`src/rtl/math_adder_carry_pipelined_if.sv`:
```
// Operand/result handshake bundle for the pipelined add/subtract unit.
// master = upstream producer and downstream consumer side; slave = the adder.
interface math_adder_carry_pipelined_if #(
  parameter int N = 16
) ();
  logic         i_valid;
  logic         o_ready;
  logic [N-1:0] i_a;
  logic [N-1:0] i_b;
  logic         i_c;
  logic         i_sub;
  logic         o_valid;
  logic         i_ready;
  logic [N-1:0] o_sum;
  logic         o_carry;
  logic         o_overflow;

  modport master (
    output i_valid, i_a, i_b, i_c, i_sub, i_ready,
    input  o_ready, o_valid, o_sum, o_carry, o_overflow
  );

  modport slave (
    input  i_valid, i_a, i_b, i_c, i_sub, i_ready,
    output o_ready, o_valid, o_sum, o_carry, o_overflow
  );
endinterface

```
`src/rtl/math_adder_carry_pipelined.sv`:
```
// Pipelined N-bit add/subtract: one CHUNK-bit segment resolved per stage, with the
// inter-segment carry registered so no ripple path spans more than one chunk.
module math_adder_carry_pipelined #(
  parameter int N     = 16,
  parameter int CHUNK = 4
) (
  input  logic                          i_clk,
  input  logic                          i_rst_n,
  math_adder_carry_pipelined_if.slave   bus
);
  localparam int STAGES = (N + CHUNK - 1) / CHUNK;

  logic         r_v   [STAGES];
  logic [N-1:0] r_a   [STAGES];
  logic [N-1:0] r_b   [STAGES];
  logic [N-1:0] r_s   [STAGES];
  logic         r_cy  [STAGES];
  logic         r_ovf;

  logic         w_adv  [STAGES+1];
  logic         w_in_v [STAGES];
  logic [N-1:0] w_in_a [STAGES];
  logic [N-1:0] w_in_b [STAGES];
  logic [N-1:0] w_in_s [STAGES];
  logic         w_in_c [STAGES];

  assign w_adv[STAGES] = bus.i_ready;

  generate
    for (genvar gi = 0; gi < STAGES; gi++) begin : g_stage
      localparam int LO = gi * CHUNK;
      localparam int W  = (gi == STAGES - 1) ? (N - LO) : CHUNK;

      logic [W:0]   w_res;
      logic [N-1:0] w_s;

      // A stage may load when empty or when its content moves on this cycle.
      assign w_adv[gi] = !r_v[gi] || w_adv[gi+1];

      if (gi == 0) begin : g_entry
        assign w_in_v[gi] = bus.i_valid;
        assign w_in_a[gi] = bus.i_a;
        assign w_in_b[gi] = bus.i_sub ? ~bus.i_b : bus.i_b;
        assign w_in_s[gi] = '0;
        assign w_in_c[gi] = bus.i_sub | bus.i_c;
      end else begin : g_link
        assign w_in_v[gi] = r_v[gi-1];
        assign w_in_a[gi] = r_a[gi-1];
        assign w_in_b[gi] = r_b[gi-1];
        assign w_in_s[gi] = r_s[gi-1];
        assign w_in_c[gi] = r_cy[gi-1];
      end

      assign w_res = {1'b0, w_in_a[gi][LO +: W]} + {1'b0, w_in_b[gi][LO +: W]}
                   + {{W{1'b0}}, w_in_c[gi]};

      always_comb begin
        w_s           = w_in_s[gi];
        w_s[LO +: W]  = w_res[W-1:0];
      end

      always_ff @(posedge i_clk or negedge i_rst_n) begin
        if (!i_rst_n) begin
          r_v[gi]  <= 1'b0;
          r_a[gi]  <= '0;
          r_b[gi]  <= '0;
          r_s[gi]  <= '0;
          r_cy[gi] <= 1'b0;
        end else if (w_adv[gi]) begin
          r_v[gi] <= w_in_v[gi];
          if (w_in_v[gi]) begin
            r_a[gi]  <= w_in_a[gi];
            r_b[gi]  <= w_in_b[gi];
            r_s[gi]  <= w_s;
            r_cy[gi] <= w_res[W];
          end
        end
      end

      if (gi == STAGES - 1) begin : g_last
        // Carry into the MSB is recovered from its sum bit and operand bits.
        always_ff @(posedge i_clk or negedge i_rst_n) begin
          if (!i_rst_n) begin
            r_ovf <= 1'b0;
          end else if (w_adv[gi] && w_in_v[gi]) begin
            r_ovf <= w_res[W] ^ (w_res[W-1] ^ w_in_a[gi][N-1] ^ w_in_b[gi][N-1]);
          end
        end
      end
    end
  endgenerate

  assign bus.o_ready    = w_adv[0];
  assign bus.o_valid    = r_v[STAGES-1];
  assign bus.o_sum      = r_s[STAGES-1];
  assign bus.o_carry    = r_cy[STAGES-1];
  assign bus.o_overflow = r_ovf;
endmodule

```
`src/flat_wrapper.sv`:
```
// flat-port wrapper written by rule: the top's interface ports become plain ports
module math_adder_carry_pipelined_flat 
#(
  parameter int N     = 16,
  parameter int CHUNK = 4
)
  (i_clk, i_rst_n, bus_i_valid, bus_i_a, bus_i_b, bus_i_c, bus_i_sub, bus_i_ready, bus_o_ready, bus_o_valid, bus_o_sum, bus_o_carry, bus_o_overflow);
  math_adder_carry_pipelined_if #(.N(N)) bus_i ();
  input  logic i_clk;
  input  logic i_rst_n;
  input wire logic [$bits(bus_i.i_valid)-1:0] bus_i_valid;
  input wire logic [$bits(bus_i.i_a)-1:0] bus_i_a;
  input wire logic [$bits(bus_i.i_b)-1:0] bus_i_b;
  input wire logic [$bits(bus_i.i_c)-1:0] bus_i_c;
  input wire logic [$bits(bus_i.i_sub)-1:0] bus_i_sub;
  input wire logic [$bits(bus_i.i_ready)-1:0] bus_i_ready;
  output wire logic [$bits(bus_i.o_ready)-1:0] bus_o_ready;
  output wire logic [$bits(bus_i.o_valid)-1:0] bus_o_valid;
  output wire logic [$bits(bus_i.o_sum)-1:0] bus_o_sum;
  output wire logic [$bits(bus_i.o_carry)-1:0] bus_o_carry;
  output wire logic [$bits(bus_i.o_overflow)-1:0] bus_o_overflow;
  assign bus_i.i_valid = bus_i_valid;
  assign bus_i.i_a = bus_i_a;
  assign bus_i.i_b = bus_i_b;
  assign bus_i.i_c = bus_i_c;
  assign bus_i.i_sub = bus_i_sub;
  assign bus_i.i_ready = bus_i_ready;
  assign bus_o_ready = bus_i.o_ready;
  assign bus_o_valid = bus_i.o_valid;
  assign bus_o_sum = bus_i.o_sum;
  assign bus_o_carry = bus_i.o_carry;
  assign bus_o_overflow = bus_i.o_overflow;
  math_adder_carry_pipelined #(.N(N), .CHUNK(CHUNK)) u_core (.i_clk(i_clk), .i_rst_n(i_rst_n), .bus(bus_i));
endmodule
```
`config.mk`:
```
export PLATFORM = asap7
export DESIGN_NAME = math_adder_carry_pipelined_flat
export DESIGN_NICKNAME = d
export VERILOG_FILES = /design/src/rtl/math_adder_carry_pipelined_if.sv /design/src/rtl/math_adder_carry_pipelined.sv /design/src/flat_wrapper.sv
export SDC_FILE = /design/constraint.sdc
export NUM_CORES = 1
export LEC_CHECK = 0
export BUFFER_PORTS_ARGS = -buffer_cell BUFx4_ASAP7_75t_R
export CAP_MARGIN = 20
export CORE_MARGIN = 2
export CORE_UTILIZATION = 30
export CORNER = BC
export DETAILED_ROUTE_END_ITERATION = 8
export PLACE_DENSITY = 0.48
export RECOVER_POWER = 100
export SYNTH_ARGS = -nofsm -noshare
export SYNTH_HDL_FRONTEND = slang
export SYNTH_SLANG_ARGS = --single-unit
```
`constraint.sdc`:
```
# times in ps, capacitances in fF
create_clock -name i_clk -period 727 [get_ports i_clk]
set_input_delay 72.7 -clock i_clk [delete_from_list [all_inputs] [get_ports i_clk]]
set_output_delay 72.7 -clock i_clk [all_outputs]
set_load 2 [all_outputs]
```
==> results of run 1 <==
## through the flow
stage / total power (W) / cell area, um^2
5_1_grt: 0.000759 / 81.6
6_report: 0.000729 / 81.6
3_3_place_gp: 0.000599 / 79.7
4_1_cts: 0.000738 / 81.8
2_1_floorplan: 0.000543 / 73.1
3_5_place_dp: 0.000601 / 79.7
## worst register-to-register path, stage by stage (launching register included)
cell	delay [ps]
DFFASRHQNx1_ASAP7_75t_R	62
OR5x1_ASAP7_75t_R	62
NAND2x1_ASAP7_75t_R	87
OA21x2_ASAP7_75t_R	46
## cell families after synthesis
| family | count (synthesis) |
|---|---|
| other cells | 1 |
| buf+inv | 68 |
| fa+ha+maj | 19 |
| flops | 97 |
| xor+xnor | 25 |
| compound gates | 99 |
| simple gates | 109 |
## cells in the final DEF, fill, tap and decap left out
| cell | Yosys | routed |
|---|---|---|
| DFFASRHQNx1_ASAP7_75t_R | 97 | 97 |
| TIEHIx1_ASAP7_75t_R | 1 | 97 |
| BUFx4_ASAP7_75t_R | 0 | 65 |
| INVx1_ASAP7_75t_R | 45 | 45 |
| NAND2x1_ASAP7_75t_R | 39 | 41 |
| OA21x2_ASAP7_75t_R | 39 | 39 |
| AOI21x1_ASAP7_75t_R | 33 | 33 |
| AND3x1_ASAP7_75t_R | 22 | 22 |
| NOR2x1_ASAP7_75t_R | 21 | 21 |
| AND2x2_ASAP7_75t_R | 18 | 19 |
| XOR2x2_ASAP7_75t_R | 16 | 16 |
| AO21x1_ASAP7_75t_R | 13 | 13 |
| FAx1_ASAP7_75t_R | 12 | 12 |
| AO21x2_ASAP7_75t_R | 10 | 10 |
| XNOR2x2_ASAP7_75t_R | 9 | 9 |
| MAJx2_ASAP7_75t_R | 7 | 7 |
| OR2x2_ASAP7_75t_R | 3 | 3 |
| BUFx8_ASAP7_75t_R | 0 | 3 |
| BUFx12_ASAP7_75t_R | 0 | 3 |
| OA211x2_ASAP7_75t_R | 2 | 2 |
| OA22x2_ASAP7_75t_R | 1 | 1 |
| OR5x1_ASAP7_75t_R | 1 | 1 |
| OR4x1_ASAP7_75t_R | 1 | 1 |
| NOR3x1_ASAP7_75t_R | 1 | 1 |
| OAI21x1_ASAP7_75t_R | 1 | 1 |
| BUFx2_ASAP7_75t_R | 13 | 1 |
## routing by layer
layer / up-vias / track usage, % / part of all wire (%)
M7: - / 0 / 0
M6: 0 / 0 / 0
M5: 0 / 1.67 / 3.7
M4: 33 / 1.53 / 7.8
M3: 144 / 6.65 / 43
M2: 2143 / 9.50 / 46
M1: 1486 / - / -
## where the power goes
| group | internal, W | switching [W] |
|---|---|---|
| sequential | 0.000280 | 0.0000445 |
| combinational | 0.000147 | 0.000118 |
| clock | 0.0000758 | 0.0000638 |
| total | 0.000503 | 0.000226 |
## flip-flops by register name, summed over array words and instances (netlist names)
register and flops:
u_core.r_a 24, u_core.r_b 24, u_core.r_cy 3, u_core.bus.o_carry 1, u_core.bus.o_valid 1, u_core.g_stage.w_s 24
u_core.bus.o_sum 16, u_core.bus.o_overflow 1, u_core.r_v 3
## layout make-up
cell class / count / share of cell area, %
timing repair buffer: 57 / 7.09
inverter: 45 / 2.41
multi-input combinational: 252 / 33.7
clock buffer: 15 / 2.63
sequential: 97 / 45.0
tap: 110 / 3.93
tie: 97 / 5.20
## worst paths after layout
| kind | slack, ps | cells past startpoint | start | end |
|---|---|---|---|---|
| worst max register to register | 457 | 3 | u_core.r_v[1] | u_core.r_b[57] |
| min in group asynchronous | 75 | 1 | i_rst_n | u_core.bus.o_sum[14] |
| worst max-delay path | 445 | 2 | u_core.r_v[1] | bus_o_ready |
| max in group asynchronous | 563 | 1 | i_rst_n | u_core.r_b[56] |
| worst min register to register | 39 | 1 | u_core.g_stage[2].w_s[3] | u_core.g_stage[2].w_s[3] |
| worst min-delay path | 36 | 2 | bus_i_ready | u_core.bus.o_valid |
==> run summary, run 1 <==
• final estimated routing congestion in global placement: 0.523
• Post-CTS Setup Bufs: 0
• mapped cell area: 68.9 um^2
• WP data arrival: 209 ps
• share of post-route cells with drive strength above 1: 31.6%
• cell row count: 55
• Post-CTS Hold Fix Bufs: 0
• total number of vias: 3,806
• flip-flop and latch count after synthesis: 97
• maximum level of the CTS H-tree: 3
• aggregate global-route resource usage: 3.91%
• sum of negative setup slack: 0 ps
• Clk Latency, worst-skew pair: 48 ps
• cell with the most instances after synthesis: DFFASRHQNx1_ASAP7_75t_R
• violated checks: capacitance limit, slew limit
• clock tree from TritonCTS: done
• number of synthesis warnings: 1
• initial DRC count: 66
• count of unresolved DRC violations after routing: 0
• die boundary height: 19.2 um
• average instance area after synthesis: 0.165 um^2
• largest area contributor in the synthesized netlist: DFFASRHQNx1_ASAP7_75t_R
• count of antenna-violating nets left after detailed routing: 0
• post-synthesis compound-gate area fraction: 15.2%
• min Tclk post-route: 282 ps
• area occupied by multi-input gates: 27.5 um^2
• Synth top cells by count: DFFASRHQNx1_ASAP7_75t_R, INVx1_ASAP7_75t_R, NAND2x1_ASAP7_75t_R, OA21x2_ASAP7_75t_R, AOI21x1_ASAP7_75t_R
• area share of xor/xnor cells in the synthesized design: 5.82%
• utilization after layout: 36.5%
• Filler Cells Inserted: 1,094
• antenna diode instance count: 0
• overall die area: 367 um^2
• Largest stage delay, worst path: 62 ps
• required time of the critical path: 654 ps
• number of buffers created by CTS: 9
• main combinational cell family by area after synthesis: compound AO/OA/AOI/OAI gates
• post-route clock skew: 3.26 ps
• count of final setup violators: 0
• final max-slew violation count: 87
• largest fanout of any net on the critical path: 10
• WP buf/inv: 1
• post_cts resized: 0
• flip-flop cell with the highest count after synthesis: DFFASRHQNx1_ASAP7_75t_R
• register area: 36.8 um^2
• clock tree buffer depth: 2
• leakage: 40.4 nW
• post-DR wirelength/cell: 1.67 um
• family of cells with the greatest summed delay on the critical path: flip-flops
• Unique masters post-synth: 28
• number of global-route vias before repair: 3,479
• number of ports placed on the die boundary: 58
• Cells after Synth: 418
• min setup slack post-route: 445 ps
• Cell Count, Final, Fillers Out: 673
• Worst Path Class, Setup: reg -> out
• effective utilization at floorplan: 30.8%
• Simple-Gate Fraction of Synth Area: 14.3%
• post-synthesis share of cell area spent on full adders, half adders and majority gates: 4.89%
• final hold violations: 0
• core area: 224 um^2
• crit share post-route: 38.8%
• power per cell area: 8940 mW/mm^2
• area fraction of the dominant cell type after synthesis: 53.3%
• tightest slew margin relative to the limit: -13.1%
• sum of net half-perimeters after detailed placement: 844 um
• maximum vdd ir drop: 1910 uV
• unrepaired setup endpoints after global routing: false
• total iterations of the first detailed-routing run: 3
• class of the most critical hold timing path: in -> reg
• maximum operating frequency: 3.55 GHz
• post-synthesis sequential area ratio: 53.3%
• endpoint kind of the worst setup timing path: output port
• horizontal die dimension: 19.2 um
• Clk pin slew, worst setup/hold paths: 20 ps
• result of the run: finished with violations
• sinks on the clock net: 97
• MaxCap Viol Count: 1
• cell-by-cell listing of the critical path: OR5x1, BUFx4
• Routed M3 length: 481 um
• first-pass GRT wire length: 1860 um
• top cells by area in the synthesized netlist: DFFASRHQNx1_ASAP7_75t_R, OA21x2_ASAP7_75t_R, AOI21x1_ASAP7_75t_R
• clock root cell: BUFx4_ASAP7_75t_R
• routed wl M4: 88 um
• fraction of synthesis flops using an asynchronous set or reset pin: 100%
• pin count of the biggest net entering global routing: 98
• M2 wire length: 514 um
• cell with the biggest individual delay on the critical path: DFFASRHQNx1_ASAP7_75t_R
• Setup Slack @ Placement: 440 ps
• Critical Path Source Type: flop
• area overhead of the layout relative to synthesis: 18.4%
• buffers added on ports: 57
• worst hold slack: 35.5 ps
• post-detailed-routing wire length: 1130 um
• placed insts: 658
• actual transition at the worst max-transition pin: 362 ps
• total number of nets in the final design: 609
• number of vias per cell: 5.66
• total overflow reported by the global router: 0
(Power assumes the default switching activity.)
==> run 2, diff against run 1 <==
Settings changed: PLACE_DENSITY 0.48 to 0.5.
Clock period 727 ps to 250 ps, I/O delays scaled along.
==> run 2 against run 1 <==
  * The flow now finishes without violations
  * Die area did not move
  * Largest power group unchanged
  * Hold slack got worse by 32 ps
  * Critical path type unchanged
  * Non-clock buffer count grew 31
  * Sequential power grew to 2.9 times the previous value
  * Combinational power rose to 3.0 times the previous value
  * Final area rose by 2.5%
  * Via count grew 4.5%
  * Global-route usage up 0.16 points
  * Critical path depth grew 1
  * Worst setup slack worse by 420 ps
  * Utilization is 0.92 points higher
  * Clock skew increased by 1.1 ps
==> run summary, run 2 (synthesis gave the netlist of run 1 again) <==
• result of the run: finished clean
• area overhead of the layout relative to synthesis: 21.4%
• power per cell area: 25,000 mW/mm^2, +180%
• Filler Cells Inserted: 1,127, +3.0%
• overall die area: 367 um^2, unchanged
• min Tclk post-route: 223 ps
• maximum operating frequency: 4.48 GHz
• switching share of power: 33.0%, +1.9 points
• number of global-route vias before repair: 3,709, +6.6%
• final hold violations: 0, unchanged
• MaxCap Viol Count: 0, -1
• count of antenna-violating nets left after detailed routing: 0, unchanged
• share of total power in combinational logic: 37.7%, +1.4 points
• start point of the worst hold path: bus_i_a[10]
• WP data arrival: 198 ps, -11 ps
• largest fanout of any net on the critical path: 8, -2
• final estimated routing congestion in global placement: 0.524, +0.23%
• placed insts: 670, +1.8%
• post-route clock skew: 4.40 ps, +1.14 ps
• Hold Path End: u_core.r_a[58]
• internal power contribution: 0.00140 W, +180%
• count of cells along the worst register-to-register path: 8, +5
• FF-to-FF setup slack: 32 ps, -425 ps
• actual transition at the worst max-transition pin: 195 ps, -167 ps
• count of final setup violators: 0, unchanged
• endpoint of the worst-slack reg-to-reg timing path: u_core.bus.o_sum[15]
• crit share post-route: 89.4%
• buffers added on ports: 57, unchanged
• total overflow reported by the global router: 0, unchanged
• Reg2Reg Launch Point: u_core.r_b[28]
• clock root cell: BUFx4_ASAP7_75t_R
• core area: 224 um^2, unchanged
• class of the most critical hold timing path: in -> reg
• final max-slew violation count: 0, -100%
• cell row count: 55, unchanged
• area occupied by multi-input gates: 27.6 um^2, +0.21%
• most frequent cells in the layout: DFFASRHQNx1_ASAP7_75t_R, TIEHIx1_ASAP7_75t_R, BUFx4_ASAP7_75t_R
• part of the power in the clock network: 17.3%, -1.8 points
• maximum level of the CTS H-tree: 3, unchanged
• required time of the critical path: 225 ps, -429 ps
• sum of net half-perimeters after detailed placement: 895 um, +6.1%
• clock tree buffer depth: 2, unchanged
• aggregate global-route resource usage: 4.06%, +0.16 points
• Clk Latency, worst-skew pair: 51 ps, +2 ps
• sinks on the clock net: 97, unchanged
• total number of nets in the final design: 640, +5.1%
• maximum vdd ir drop: 4330 uV, +130%
• effective utilization at floorplan: 30.8%, unchanged
• leakage: 41.6 nW, +3.1%
• number of ports placed on the die boundary: 58, unchanged
• sequential cell fraction of total power: 45.0%, +0.5 points
• horizontal die dimension: 19.2 um, unchanged
• first-pass GRT wire length: 1950 um, +4.8%
• Clk pin slew, worst setup/hold paths: 21 ps, about the same
• post-detailed-routing wire length: 1170 um, +4.1%
• initial DRC count: 53, -20%
• Worst Path Class, Setup: reg -> out
• clock tree from TritonCTS: done
• register area: 36.8 um^2, unchanged
• Cell Count, Final, Fillers Out: 705, +4.8%
• endpoint kind of the worst setup timing path: output port
• total iterations of the first detailed-routing run: 3, unchanged
• die boundary height: 19.2 um, unchanged
• total number of vias: 3,979, +4.5%
• number of vias per cell: 5.64, -0.20%
• tightest slew margin relative to the limit: 39.1%, +52 points
• Critical Path Source Type: flop
• cell count of the worst hold path: 3, +1
• count of unresolved DRC violations after routing: 0, unchanged
• unrepaired setup endpoints after global routing: false
• share of post-route cells with drive strength above 1: 35.5%, +3.8 points
• sum of negative setup slack: 0 ps, unchanged
• pin count of the biggest net entering global routing: 53, -46%
• number of buffers created by CTS: 9, unchanged
• switching component of the power: 0.000688 W, +200%
• antenna diode instance count: 0, unchanged
• post-DR wirelength/cell: 1.66 um, -0.64%
-- run 2: cell count changes in the layout (fill, tap and decap cells not counted), sizes merged --
cell and change:
BUF +27, INV +5
-- run 2: critical path, stage by stage, from the launching register on --
cell and delay [ps]:
DFFASRHQNx1_ASAP7_75t_R 54, OR5x1_ASAP7_75t_R 42, BUFx2_ASAP7_75t_R 27, BUFx4_ASAP7_75t_R 24
-- run 2: what timing repair did --
item                      CTS  global route
hold buffers               17             2
resized for setup           0             0
setup buffers               0             0
hold endpoints to repair   66             2
-- run 2: power by group through the flow --
stage | clock network [W] | registers [W] | logic (W)
final | 0.000362 | 0.000940 | 0.000787
after global placement | 0 | 0.000959 | 0.000789
after global routing | 0.000384 | 0.000954 | 0.000832
after CTS | 0.000370 | 0.000943 | 0.000802
after detailed placement | 0 | 0.000961 | 0.000794
after floorplan | 0 | 0.000943 | 0.000635
-- run 2: per-stage QoR --
| stage | cell area, um^2 | hold WS (ps) | power (W) | setup slack [ps] | util [%] |
|---|---|---|---|---|---|
| 2_1_floorplan | 73.1 | 8.10 | 0.00158 | 4.45 | - |
| 3_3_place_gp | 80.8 | 39.2 | 0.00175 | 37.3 | 36.1 |
| 5_1_grt | 83.7 | 0.0810 | 0.00217 | 16.3 | 37.4 |
| 4_1_cts | 83.9 | 0.190 | 0.00211 | 20.9 | 37.5 |
| 6_report | 83.7 | 3.93 | 0.00209 | 26.6 | 37.4 |
| 3_5_place_dp | 80.8 | 39.8 | 0.00176 | 34.8 | 36.1 |
-- run 2: routing by layer --
metal	up-vias	wire length [um]	global-route usage (%)
M7	-	0	0
M6	0	0	0
M5	0	42	1.70
M4	33	59	1.30
M3	114	528	7.30
M2	2283	542	9.75
M1	1549	-	-
-- run 2: layout make-up --
class	count	area share [%]
Multi-Input combinational cell	252	32.9
Inverter	45	2.35
Clock inverter	5	0.523
Tap cell	110	3.83
Sequential cell	97	43.9
Tie cell	97	5.07
Clock buffer	11	1.66
Timing Repair Buffer	88	9.69
-- run 2: worst max path at each step --
| stage | start | end | cells past startpoint | slack (ps) |
|---|---|---|---|---|
| finish | u_core.r_v[2] | bus_o_ready | 3 | 27 |
| global route | u_core.r_v[2] | bus_o_ready | 3 | 16 |
| CTS | u_core.r_v[2] | bus_o_ready | 3 | 21 |
| detailed placement | u_core.r_b[28] | u_core.bus.o_sum[15] | 8 | 35 |
| global placement | u_core.r_b[28] | u_core.bus.o_sum[15] | 8 | 37 |
| floorplan | bus_i_sub | u_core.r_cy[3] | 10 | 4 |
